<file path="config.mk">
export PLATFORM = asap7
export DESIGN_NAME = instr_ctrl
export DESIGN_NICKNAME = d
export VERILOG_FILES = /design/src/rtl/instr_ctrl.sv
export SDC_FILE = /design/constraint.sdc
export NUM_CORES = 1
export LEC_CHECK = 0
export ABC_CLOCK_PERIOD_IN_PS = 270
export BUFFER_PORTS_ARGS = -buffer_cell BUFx2_ASAP7_75t_R
export CELL_PAD_IN_SITES_DETAIL_PLACEMENT = 0
export CELL_PAD_IN_SITES_GLOBAL_PLACEMENT = 1
export CORE_MARGIN = 2
export CORE_UTILIZATION = 42
export CORNER = TC
export CTS_BUF_LIST = BUFx8_ASAP7_75t_R
export DETAILED_ROUTE_END_ITERATION = 12
export GPL_ROUTABILITY_DRIVEN = 0
export HOLD_SLACK_MARGIN = 5.0
export PLACE_DENSITY_LB_ADDON = 0.15
export SYNTH_ARGS = -nofsm -noshare
export SYNTH_HDL_FRONTEND = slang
export SYNTH_SLANG_ARGS = --single-unit
</file>
<file path="constraint.sdc">
# times in ps, capacitances in fF
create_clock -name clk -period 270 [get_ports clk]
set_clock_uncertainty 5 [all_clocks]
set_input_delay 27 -clock clk [delete_from_list [all_inputs] [get_ports clk]]
set_output_delay 27 -clock clk [all_outputs]
set_load 0.5 [all_outputs]
</file>
<file path="src/rtl/instr_ctrl.sv">
// ----------------------------------------------------------------------------
// instr_ctrl
//   Instruction sequencer for a small accumulator-style processor. It fetches
//   one instruction per two cycles from program ROM and decodes the opcode. It
//   drives the program counter controls and the register-file write strobe.
//   The IN instruction stalls until the user presses the go switch once. The
//   HALT instruction parks the controller until reset.
//
// Parameters
//   AddrSz   program address width (matches pc)
//   InstrSz  instruction width; opcode = IR[InstrSz-1 -: 4], offset = IR[AddrSz-1:0]
//
// Ports
//   clk         in   single clock, all state on rising edge
//   n_reset     in   asynchronous active-low reset
//   instr       in   ROM data at current pc (combinational)
//   alu_zero    in   ALU zero flag for the operands of the latched IR
//   go          in   asynchronous user go switch (synchronized internally)
//   halt        out  1 = pc holds its address
//   rel_branch  out  1 = pc adds offset instead of 1
//   offset      out  two's-complement branch offset from IR
//   ir          out  latched instruction to the datapath
//   reg_we      out  one-cycle register-file write strobe
//   in_sel      out  1 = register-file write data comes from the switch input
//   done        out  1 while halted
//   illegal     out  sticky flag, set by any undefined opcode
// ----------------------------------------------------------------------------
module instr_ctrl #(
  parameter int AddrSz  = 6,
  parameter int InstrSz = 20
) (
  input  logic               clk,
  input  logic               n_reset,
  input  logic [InstrSz-1:0] instr,
  input  logic               alu_zero,
  input  logic               go,
  output logic               halt,
  output logic               rel_branch,
  output logic [AddrSz-1:0]  offset,
  output logic [InstrSz-1:0] ir,
  output logic               reg_we,
  output logic               in_sel,
  output logic               done,
  output logic               illegal
);

  localparam logic [3:0] OP_NOP  = 4'h0;
  localparam logic [3:0] OP_ADD  = 4'h1;
  localparam logic [3:0] OP_ADDI = 4'h2;
  localparam logic [3:0] OP_MULI = 4'h3;
  localparam logic [3:0] OP_BEQ  = 4'h4;
  localparam logic [3:0] OP_BNE  = 4'h5;
  localparam logic [3:0] OP_B    = 4'h6;
  localparam logic [3:0] OP_IN   = 4'h7;
  localparam logic [3:0] OP_HALT = 4'hF;

  typedef enum logic [2:0] {
    FETCH,
    EXEC,
    WAIT_GO,
    WAIT_REL,
    HALTED
  } state_t;

  state_t             state;
  state_t             next_state;
  logic [InstrSz-1:0] ir_q;
  logic               illegal_q;
  logic               go_meta;
  logic               go_sync;
  logic [3:0]         opcode;
  logic               opcode_undef;

  assign opcode  = ir_q[InstrSz-1 -: 4];
  assign ir      = ir_q;
  assign offset  = ir_q[AddrSz-1:0];
  assign illegal = illegal_q;

  always_comb begin
    opcode_undef = 1'b1;
    case (opcode)
      OP_NOP, OP_ADD, OP_ADDI, OP_MULI,
      OP_BEQ, OP_BNE, OP_B, OP_IN, OP_HALT: opcode_undef = 1'b0;
      default:                              opcode_undef = 1'b1;
    endcase
  end

  // The go switch is asynchronous to clk; only go_sync is used by the FSM.
  always_ff @(posedge clk or negedge n_reset) begin
    if (!n_reset) begin
      go_meta <= 1'b0;
      go_sync <= 1'b0;
    end else begin
      go_meta <= go;
      go_sync <= go_meta;
    end
  end

  always_ff @(posedge clk or negedge n_reset) begin
    if (!n_reset) begin
      state <= FETCH;
    end else begin
      state <= next_state;
    end
  end

  always_ff @(posedge clk or negedge n_reset) begin
    if (!n_reset) begin
      ir_q <= '0;
    end else if (state == FETCH) begin
      ir_q <= instr;
    end
  end

  // Sticky until reset; the undefined instruction itself still runs as a NOP.
  always_ff @(posedge clk or negedge n_reset) begin
    if (!n_reset) begin
      illegal_q <= 1'b0;
    end else if ((state == EXEC) && opcode_undef) begin
      illegal_q <= 1'b1;
    end
  end

  always_comb begin
    next_state = state;
    halt       = 1'b1;
    rel_branch = 1'b0;
    reg_we     = 1'b0;
    in_sel     = 1'b0;
    done       = 1'b0;

    case (state)
      FETCH: begin
        next_state = EXEC;
      end

      // pc advances exactly once here, except for IN and HALT which hold it.
      EXEC: begin
        next_state = FETCH;
        halt       = 1'b0;
        case (opcode)
          OP_ADD, OP_ADDI, OP_MULI: reg_we     = 1'b1;
          OP_BEQ:                   rel_branch = alu_zero;
          OP_BNE:                   rel_branch = ~alu_zero;
          OP_B:                     rel_branch = 1'b1;
          OP_IN: begin
            halt       = 1'b1;
            next_state = WAIT_GO;
          end
          OP_HALT: begin
            halt       = 1'b1;
            next_state = HALTED;
          end
          default: ;
        endcase
      end

      // The pc increment for IN is deferred to the cycle the input is taken.
      WAIT_GO: begin
        if (go_sync) begin
          reg_we     = 1'b1;
          in_sel     = 1'b1;
          halt       = 1'b0;
          next_state = WAIT_REL;
        end
      end

      // Waiting for release keeps one press from loading more than one input.
      WAIT_REL: begin
        if (!go_sync) begin
          next_state = FETCH;
        end
      end

      HALTED: begin
        done = 1'b1;
      end

      default: begin
        next_state = FETCH;
      end
    endcase
  end

endmodule

</file>
==> impl_metrics.csv, run 1 <==
group,metric,value,unit
setup_path,path_class,"register to primary output",
logic_synthesis,synth_top_cells_by_count,"DFFASRHQNx1 (26), INVx1 (22), NOR2x1 (22)",
detailed_routing,drtIter0Drc,23,
cts,tritoncts,"done",
grt,grt_pass1_wl,635,um
grt,grt_max_degree,40,
detailed_routing,wirelength,401,um
timing,post-route-min-period,261,ps
logic_synthesis,yosysMostFrequentCell,"DFFASRHQNx1",
floorplanning,die_h,10.6,um
finish,antennaDiodeCount,0,
cts,cts_root_buffer,"BUFx8",
setup_path,cp-end-kind,"primary output",
grt,grt_use_total,4.35,%
timing,fmax,3.84,GHz
detailed_routing,drc_errors,0,
placement,place_inst,238,
logic_synthesis,syn_area_per_cell,0.148,um2
cts,clkSlewWorstSetupHoldPaths,18,ps
setup_path,r2r_slack,40,ps
logic_synthesis,synth_compound_area_share,14.8,%
detailed_routing,vias,1348,
cts,cts.sinks,26,
placement,dp_hpwl,316,um
placement,place.port_buffers,55,
timing,rsz0062_at_grt,"false",
setup_path,setup.worst_path.start,"state[0]$_DFFE_PN0P_",
logic_synthesis,synth_flop_cell,"DFFASRHQNx1",
grt,grt_pass1_vias,1311,
setup_path,crit_end,"halt",
setup_path,r2r_start,"state[0]$_DFFE_PN0P_",
timing,slew_violations,0,
floorplanning,core,40.2,um2
finish,fillers,241,
logic_synthesis,synth_cell_types,23,
power_and_ir_drop,cellLeakagePower,16.8,nW
detailed_routing,drtAntennaViolNets,0,
setup_path,worstPathRequired,238,ps
logic_synthesis,synth_xor_area_share,0.881,%
outcome,status,"completed",
power_and_ir_drop,max-vdd-ir-drop,8010,uV
floorplanning,start_util,45.3,%
power_and_ir_drop,finalPower,0.642,mW
finish,syn_to_final_growth,41.6,%
logic_synthesis,ys_ff_latch,26,
setup_path,start_kind,"register",
finish,multi_input_area,5.92,um2
cts,clockBufferDepth,2,
timing,hold_viol_final,0,
logic_synthesis,synth_simple_gate_area_share,16.7,%
timing,worst_pin_slew,115,ps
setup_path,reg2reg_to,"ir[16]$_DFFE_PN0P_",
setup_path,cp_data_arrival_time,229,ps
finish,register_area,9.86,um2
logic_synthesis,synth_top_area_share,54.1,%
finish,final_nets,245,
finish,final_area,25.8,um2
setup_path,cp_max_fo,5,
timing,tns,0,ps
min_path,hold_class,"input pin to asynchronous set/reset pin",
floorplanning,die_w,10.6,um
logic_synthesis,syn_inst,123,
finish,final_core_util,64.1,%
floorplanning,dieArea,112,um2
finish,drive_above_1_share,52.7,%
detailed_routing,drt_first_pass_iters,4,
logic_synthesis,yosysSeqAreaShare,54.1,%
logic_synthesis,synth-async-reset-ratio,100,%
cts,clk_latency,46,ps
flow_run,cap_violations,0,
floorplanning,rows,23,
logic_synthesis,syn_area,18.2,um2
timing,relSlewSlack,64.0,%
cts,cts_made_buffers,3,
timing,period_share,96.5,%
detailed_routing,wl_m4,29,um
logic_synthesis,yosysTopAreaCell,"DFFASRHQNx1",
detailed_routing,post_drt_wl_per_cell,1.51,um
placement,place_area,23.4,um2
cts,cts-htree-levels,1,
detailed_routing,vias_per_cell,5.07,
logic_synthesis,synth_fa_ha_area_share,0,%
detailed_routing,wl_m3,192,um
power_and_ir_drop,power_density,24900,nW/um2
detailed_routing,wl_m2,153,um
logic_synthesis,synth_comb_area_leader,"simple AND/OR/NAND/NOR gates",
timing,setup_viol,0,
finish,finalNonFillerCells,266,
logic_synthesis,ys_warn_count,1,
floorplanning,io_pins,56,
logic_synthesis,ys_top_cells_by_area,"DFFASRHQNx1 (54%), AO21x2 (11%), NOR2x1 (11%), INVx1 (5.3%), BUFx12f (2.9%)",
setup_path,rr_worst_depth,4,
grt,grt-ovfl-total,0,
==> worst max-delay path: stages (launching register included) <==
cell and delay (ps):
DFFASRHQNx1 73, INVx2 18, AND3x2 36, AND2x2 25, NOR2x1 10, BUFx2 20
==> worst min path at each step <==
stage	endpoint	from	slack [ps]	cells after the start
floorplan	go_meta$_DFF_PN0_	n_reset	0.8	0
global placement	go_meta$_DFF_PN0_	go	28	1
detailed placement	go_meta$_DFF_PN0_	go	28	1
CTS	ir[17]$_DFFE_PN0P_	n_reset	8	2
global route	ir[17]$_DFFE_PN0P_	n_reset	7	2
finish	ir[17]$_DFFE_PN0P_	n_reset	4	2
==> power by group <==
group	internal (mW)	switching, mW	leakage [nW]
clock	0.0396	0.0364	0.793
combinational	0.186	0.153	11.5
sequential	0.185	0.0424	4.51
total	0.411	0.232	16.8
==> sequential cells by signal, indices dropped and copies added, names as in the netlist <==
name	flops
go_meta	1
state	3
illegal	1
go_sync	1
ir	20
==> routing by layer <==
metal,global-route usage [%],share of wire [%]
M4,1.87,7.2
M6,0,0
M3,8.73,48
M5,1.78,6.2
M7,0,0
M2,8.83,38
==> per-stage QoR <==
stage,hold slack (ps),worst slack [ps]
final,4.03,9.35
after detailed placement,27.5,54.6
after global routing,6.87,3.40
after CTS,7.90,1.79
after floorplan,0.837,78.6
after global placement,27.6,57.9
==> layout by cell type (no fill, tap or decap) <==
cell | synthesis | final
BUFx8 | 0 | 3
AO21x2 | 19 | 19
AND4x2 | 1 | 1
AND3x1 | 3 | 2
NOR2x1 | 22 | 22
XNOR2x2 | 1 | 1
DFFASRHQNx1 | 26 | 26
BUFx3 | 1 | 2
AO32x1 | 1 | 1
BUFx2 | 7 | 77
INVx2 | 3 | 3
AO33x2 | 1 | 1
OR3x1 | 1 | 1
OA21x2 | 2 | 2
TIEHIx1 | 1 | 26
OA211x2 | 1 | 1
AO21x1 | 2 | 2
AND3x4 | 1 | 1
INVx1 | 22 | 22
AND2x2 | 3 | 3
OR4x1 | 1 | 1
INVx3 | 0 | 1
AND3x2 | 0 | 1
NAND2x1 | 1 | 1
==> kinds of logic after synthesis <==
family	after synthesis
buffers and inverters	36
AND/OR/NAND/NOR	33
AO/OA/AOI/OAI	26
other	1
XOR/XNOR	1
flip-flops	26
==> timing repair <==
| action | in CTS | in global routing |
|---|---|---|
| setup buffers | 0 | 2 |
| hold buffers | 22 | 0 |
| endpoints found under the setup margin | 0 | 2 |
| resized for setup | 0 | 1 |
| hold endpoints to repair | 46 | 0 |
==> cell type report <==
class                   instances  area share, %
clock inverters                 1          0.283
tie cells                      26           4.41
repair buffers                 79           22.5
flip-flops and latches         26           38.2
multi-input cells              60           23.0
inverters                      25           4.41
well taps                      46           5.20
clock buffers                   3           2.04
Note: power is estimated with default switching activity, not from simulation.
==> run 2, diff against run 1 <==
Settings changed: CORE_ASPECT_RATIO from default to 1.2, HOLD_SLACK_MARGIN 5.0 to 3.0, MAX_ROUTING_LAYER from default to M5.
==> run 2 against run 1 <==
Effect of this change: critical path type unchanged; via count is 1.9% lower; clock power hardly changed; sequential power hardly changed; critical path depth unchanged; non-clock buffer count unchanged; total power is 0.16% lower; flip-flop and latch count stayed put.
==> impl_metrics.csv, run 2 (synthesis gave the netlist of run 1 again) <==
group,metric,value,unit
power_and_ir_drop,power_density,24700,nW/um2
timing,rsz0062_at_grt,"false",
setup_path,cp_data_arrival_time,230,ps
power_and_ir_drop,pwr-share-clk,11.8,%
finish,layout_commonest_cell,"BUFx2",
finish,final_nets,245,
cts,cts_made_buffers,3,
timing,setup_viol,0,
power_and_ir_drop,max-vdd-ir-drop,5280,uV
setup_path,cp_num_cells,5,
timing,period_share,97.0,%
power_and_ir_drop,p_sw,0.231,mW
setup_path,cp-end-kind,"primary output",
detailed_routing,post_drt_wl_per_cell,1.46,um
finish,finalNonFillerCells,272,
timing,worst_pin_slew,118,ps
timing,post-route-min-period,262,ps
detailed_routing,drc_errors,0,
setup_path,path_class,"register to primary output",
timing,slew_violations,0,
detailed_routing,wirelength,396,um
floorplanning,rows,26,
finish,antennaDiodeCount,0,
cts,cts.sinks,26,
grt,grt_use_total,5.74,%
setup_path,setup.worst_path.start,"state[0]$_DFFE_PN0P_",
timing,fin_hold_ws,4.50,ps
power_and_ir_drop,seqPwrFrac,35.5,%
placement,place.port_buffers,55,
flow_run,cap_violations,0,
outcome,status,"completed",
setup_path,cp_top_family,"flip-flops",
grt,grt-ovfl-total,0,
floorplanning,core,41.7,um2
timing,tns,0,ps
finish,mostFrequentLayoutCells,"BUFx2 (77), DFFASRHQNx1 (26), TIEHIx1 (26)",
floorplanning,dieArea,112,um2
finish,syn_to_final_growth,42.5,%
power_and_ir_drop,cellLeakagePower,16.8,nW
cts,tritoncts,"done",
cts,clkSlewWorstSetupHoldPaths,18,ps
finish,largest_reg_flops,20,
floorplanning,start_util,43.7,%
cts,clockBufferDepth,2,
placement,place_inst,244,
setup_path,crit_end,"halt",
setup_path,reg2reg_to,"ir[13]$_DFFE_PN0P_",
floorplanning,die_w,10.0,um
grt,grt_max_degree,40,
detailed_routing,drt_first_pass_iters,2,
placement,dp_hpwl,315,um
setup_path,cp_num_buf_inv,2,
floorplanning,die_h,11.2,um
timing,hold_viol_final,0,
power_and_ir_drop,p_int,0.411,mW
cts,cts_root_buffer,"BUFx8",
detailed_routing,vias,1323,
setup_path,rr_worst_depth,4,
power_and_ir_drop,power_frac_comb,52.7,%
grt,grt_pass1_wl,620,um
setup_path,start_kind,"register",
timing,relSlewSlack,63.1,%
power_and_ir_drop,switching_share,36.0,%
cts,clk_latency,46,ps
detailed_routing,vias_per_cell,4.86,
floorplanning,io_pins,56,
setup_path,r2r_start,"state[0]$_DFFE_PN0P_",
setup_path,slowest_stage,"DFFASRHQNx1",
setup_path,cp_max_fo,5,
grt,grt_pass1_vias,1334,
min_path,hold_class,"input pin to asynchronous set/reset pin",
setup_path,worstPathRequired,238,ps
timing,fmax,3.82,GHz
detailed_routing,drtAntennaViolNets,0,
cts,cts-htree-levels,1,
detailed_routing,drtIter0Drc,26,
setup_path,max_stage_delay,73,ps
setup_path,cp_cell_sequence,"INVx2 > AND3x2 > AND2x2 > NOR2x1 > BUFx2",
setup_path,r2r_slack,48,ps
finish,drive_above_1_share,52.7,%
## run 2: cell counts in the layout (fill, tap and decap cells not counted)
Identical to the previous run, type by type.
## run 2: final cells by class
type                    instances  area [um2]
flip-flops and latches         26        9.86
well taps                      52        1.52
repair buffers                 79        5.79
inverters                      25        1.14
multi-input cells              60        5.92
tie cells                      26        1.14
clock inverters                 1      0.0729
clock buffers                   3       0.525
fillers                       238        15.7
## run 2: power by group through the flow
stage	registers, mW	logic, mW	clock network (mW)
final	0.228	0.338	0.0758
after detailed placement	0.232	0.329	0
after floorplan	0.227	0.289	0
after global routing	0.232	0.361	0.0813
after global placement	0.231	0.326	0
after CTS	0.230	0.336	0.0771
## run 2: worst min-delay path by stage
stage	startpoint	end	cells after the start
after global placement	go	go_meta$_DFF_PN0_	1
after floorplan	n_reset	go_meta$_DFF_PN0_	0
after global routing	n_reset	ir[11]$_DFFE_PN0P_	2
final	n_reset	ir[11]$_DFFE_PN0P_	2
after CTS	n_reset	ir[11]$_DFFE_PN0P_	2
after detailed placement	go	go_meta$_DFF_PN0_	1
## run 2: metrics by stage
stage               worst slack, ps  area, um2  total power [mW]  utilization, %
floorplan                      78.6       19.3             0.516               -
global placement               57.8       23.6             0.556            56.5
detailed placement             53.3       23.6             0.562            56.5
CTS                           0.236       25.8             0.643            61.8
global route                   2.14       26.0             0.674            62.2
finish                         8.20       26.0             0.641            62.2
## run 2: repair_timing
item | in CTS | in global routing
setup buffers | 0 | 2
setup endpoints to repair | 0 | 2
hold buffers | 22 | 0
resized for setup | 0 | 1
endpoints found under the hold margin | 46 | 0
## run 2: layer usage
layer | wire length [um] | GRT usage [%] | up-vias
M7 | 0 | - | -
M6 | 0 | - | 0
M5 | 40 | 2.94 | 0
M4 | 42 | 2.46 | 35
M3 | 185 | 9.02 | 75
M2 | 127 | 7.27 | 673
M1 | - | - | 540
==> run 3, diff against run 2 <==
Settings changed: ABC_CLOCK_PERIOD_IN_PS 270 to 210, CORE_UTILIZATION 42 to 35.
Clock period 270 ps to 210 ps, I/O delays scaled along.
==> run 3 against run 2 <==
Effect of this change: the flow now finishes with violations (negative setup slack); global-route usage down 0.40 points; flip-flop and latch count unchanged; clock-buffer cell count up 1; final cell count up 7.4%; combinational power up 83%; routed wire length up 9.8%; via count up 8.2%; worst hold slack worse by 2.9 ps; non-clock buffer count up 16; sequential power up 32%; total power up 61%.
==> impl_metrics.csv, run 3 (synthesis gave the netlist of run 1 again) <==
group,metric,value,unit
timing,relSlewSlack,63.6,%
timing,fin_hold_ws,1.64,ps
placement,place_inst,254,
setup_path,cp_num_buf_inv,2,
grt,grt_max_degree,27,
grt,grt-ovfl-total,0,
cts,cts-htree-levels,1,
floorplanning,die_h,11.9,um
detailed_routing,vias_per_cell,4.90,
placement,dp_hpwl,336,um
cts,clk_latency,46,ps
setup_path,path_class,"register to primary output",
detailed_routing,drc_errors,0,
finish,layout_commonest_cell,"BUFx2",
setup_path,cp_cell_sequence,"INVx2 > NOR2x1 > XNOR2x2 > AND4x2 > BUFx3",
detailed_routing,wl_m2,149,um
setup_path,cp_num_cells,5,
min_path,hold_class,"input pin to asynchronous set/reset pin",
placement,place.port_buffers,55,
detailed_routing,drtAntennaViolNets,0,
floorplanning,rows,28,
floorplanning,die_w,10.6,um
setup_path,cp_data_arrival_time,218,ps
detailed_routing,highest_layer,"M5",
setup_path,rr_worst_depth,6,
detailed_routing,post_drt_wl_per_cell,1.49,um
finish,syn_to_final_growth,60.5,%
finish,finalNonFillerCells,292,
floorplanning,core,49.0,um2
grt,grt_pass1_vias,1433,
finish,final_nets,261,
detailed_routing,wirelength,435,um
cts,clockBufferDepth,2,
cts,cts.sinks,26,
detailed_routing,drt_first_pass_iters,2,
detailed_routing,drtIter0Drc,21,
finish,drive_above_1_share,62.7,%
finish,final_area,29.2,um2
timing,hold_viol_final,0,
floorplanning,start_util,37.2,%
timing,worst_slack,-33.8,ps
setup_path,cp_max_fo,2,
detailed_routing,wl_m3,209,um
grt,grt_use_total,5.33,%
setup_path,max_stage_delay,66,ps
setup_path,worstPathRequired,184,ps
finish,largest_reg_flops,20,
timing,slew_violations,0,
floorplanning,dieArea,126,um2
timing,period_share,116,%
setup_path,cp_top_family,"flip-flops",
grt,grt_pass1_wl,657,um
outcome,status,"finished with violations",
timing,rsz0062_at_grt,"true",
power_and_ir_drop,power_density,35300,nW/um2
cts,cts_made_buffers,3,
detailed_routing,vias,1431,
detailed_routing,wl_m4,36,um
outcome,violations,"negative setup slack",
timing,fmax,4.10,GHz
finish,antennaDiodeCount,0,
setup_path,cp-end-kind,"primary output",
setup_path,slowest_stage,"DFFASRHQNx1",
placement,place_area,24.3,um2
timing,worst_pin_slew,117,ps
flow_run,cap_violations,0,
cts,cts_root_buffer,"BUFx8",
timing,post-route-min-period,244,ps
timing,setup_viol,24,
power_and_ir_drop,max-vdd-ir-drop,8630,uV
setup_path,start_kind,"register",
floorplanning,io_pins,56,
power_and_ir_drop,cellLeakagePower,21.1,nW
cts,tritoncts,"done",
cts,clkSlewWorstSetupHoldPaths,17,ps
finish,mostFrequentLayoutCells,"BUFx2 (73), DFFASRHQNx1 (26), TIEHIx1 (26)",
## run 3: final timing paths
kind | end | slack [ps] | start
min in group clk | go_meta$_DFF_PN0_ | 5 | go
setup reg to reg | ir[12]$_DFFE_PN0P_ | -13 | state[0]$_DFFE_PN0P_
max in group asynchronous | illegal$_DFFE_PN0P_ | 135 | n_reset
hold reg to reg | go_sync$_DFF_PN0_ | 43 | go_meta$_DFF_PN0_
hold / removal | state[1]$_DFFE_PN0P_ | 2 | n_reset
setup / recovery | rel_branch | -34 | ir[17]$_DFFE_PN0P_
## run 3: layout make-up
class                      instances  area, um2
clock buffer                       4      0.700
fill                             289       19.8
inverter                          25       1.15
multi-input combinational         60       6.97
sequential                        26       9.86
tap                               56       1.63
tie                               26       1.14
timing repair buffer              95       7.77
## run 3: timing repair
action	in CTS	in global routing
endpoints found under the hold margin	46	0
pin swaps	6	1
endpoints found under the setup margin	5	22
hold buffers	23	0
cloned	0	2
gates resized for setup	7	25
setup buffers	3	6
## run 3: per-stage QoR
stage          power [mW]  setup TNS [ps]  setup slack, ps  utilization [%]
6_report             1.03            -338            -33.8             59.6
5_1_grt              1.08            -483            -39.7             59.6
4_1_cts             0.901            -141            -34.3             55.4
3_5_place_dp        0.765               0             4.97             49.6
3_3_place_gp        0.758               0             7.97             49.6
2_1_floorplan       0.663               0             20.9                -
## run 3: worst reg2reg max path: stages (launching register included)
cell	delay, ps
DFFASRHQNx1	67
BUFx3	28
BUFx3	19
AND3x4	33
BUFx12f	28
NOR2x2	13
AO21x2	16
## run 3: power by group
part	total [mW]	leakage, nW	internal, mW	switching, mW
registers	0.302	4.51	0.238	0.0643
logic	0.619	15.7	0.362	0.257
clock network	0.109	0.955	0.0647	0.0444
## run 3: routing by layer
metal,GRT usage (%),up-vias
M2,7.77,754
M5,2.23,0
M3,8.06,72
M4,2.06,33
M6,-,0
M7,-,-
M1,-,572
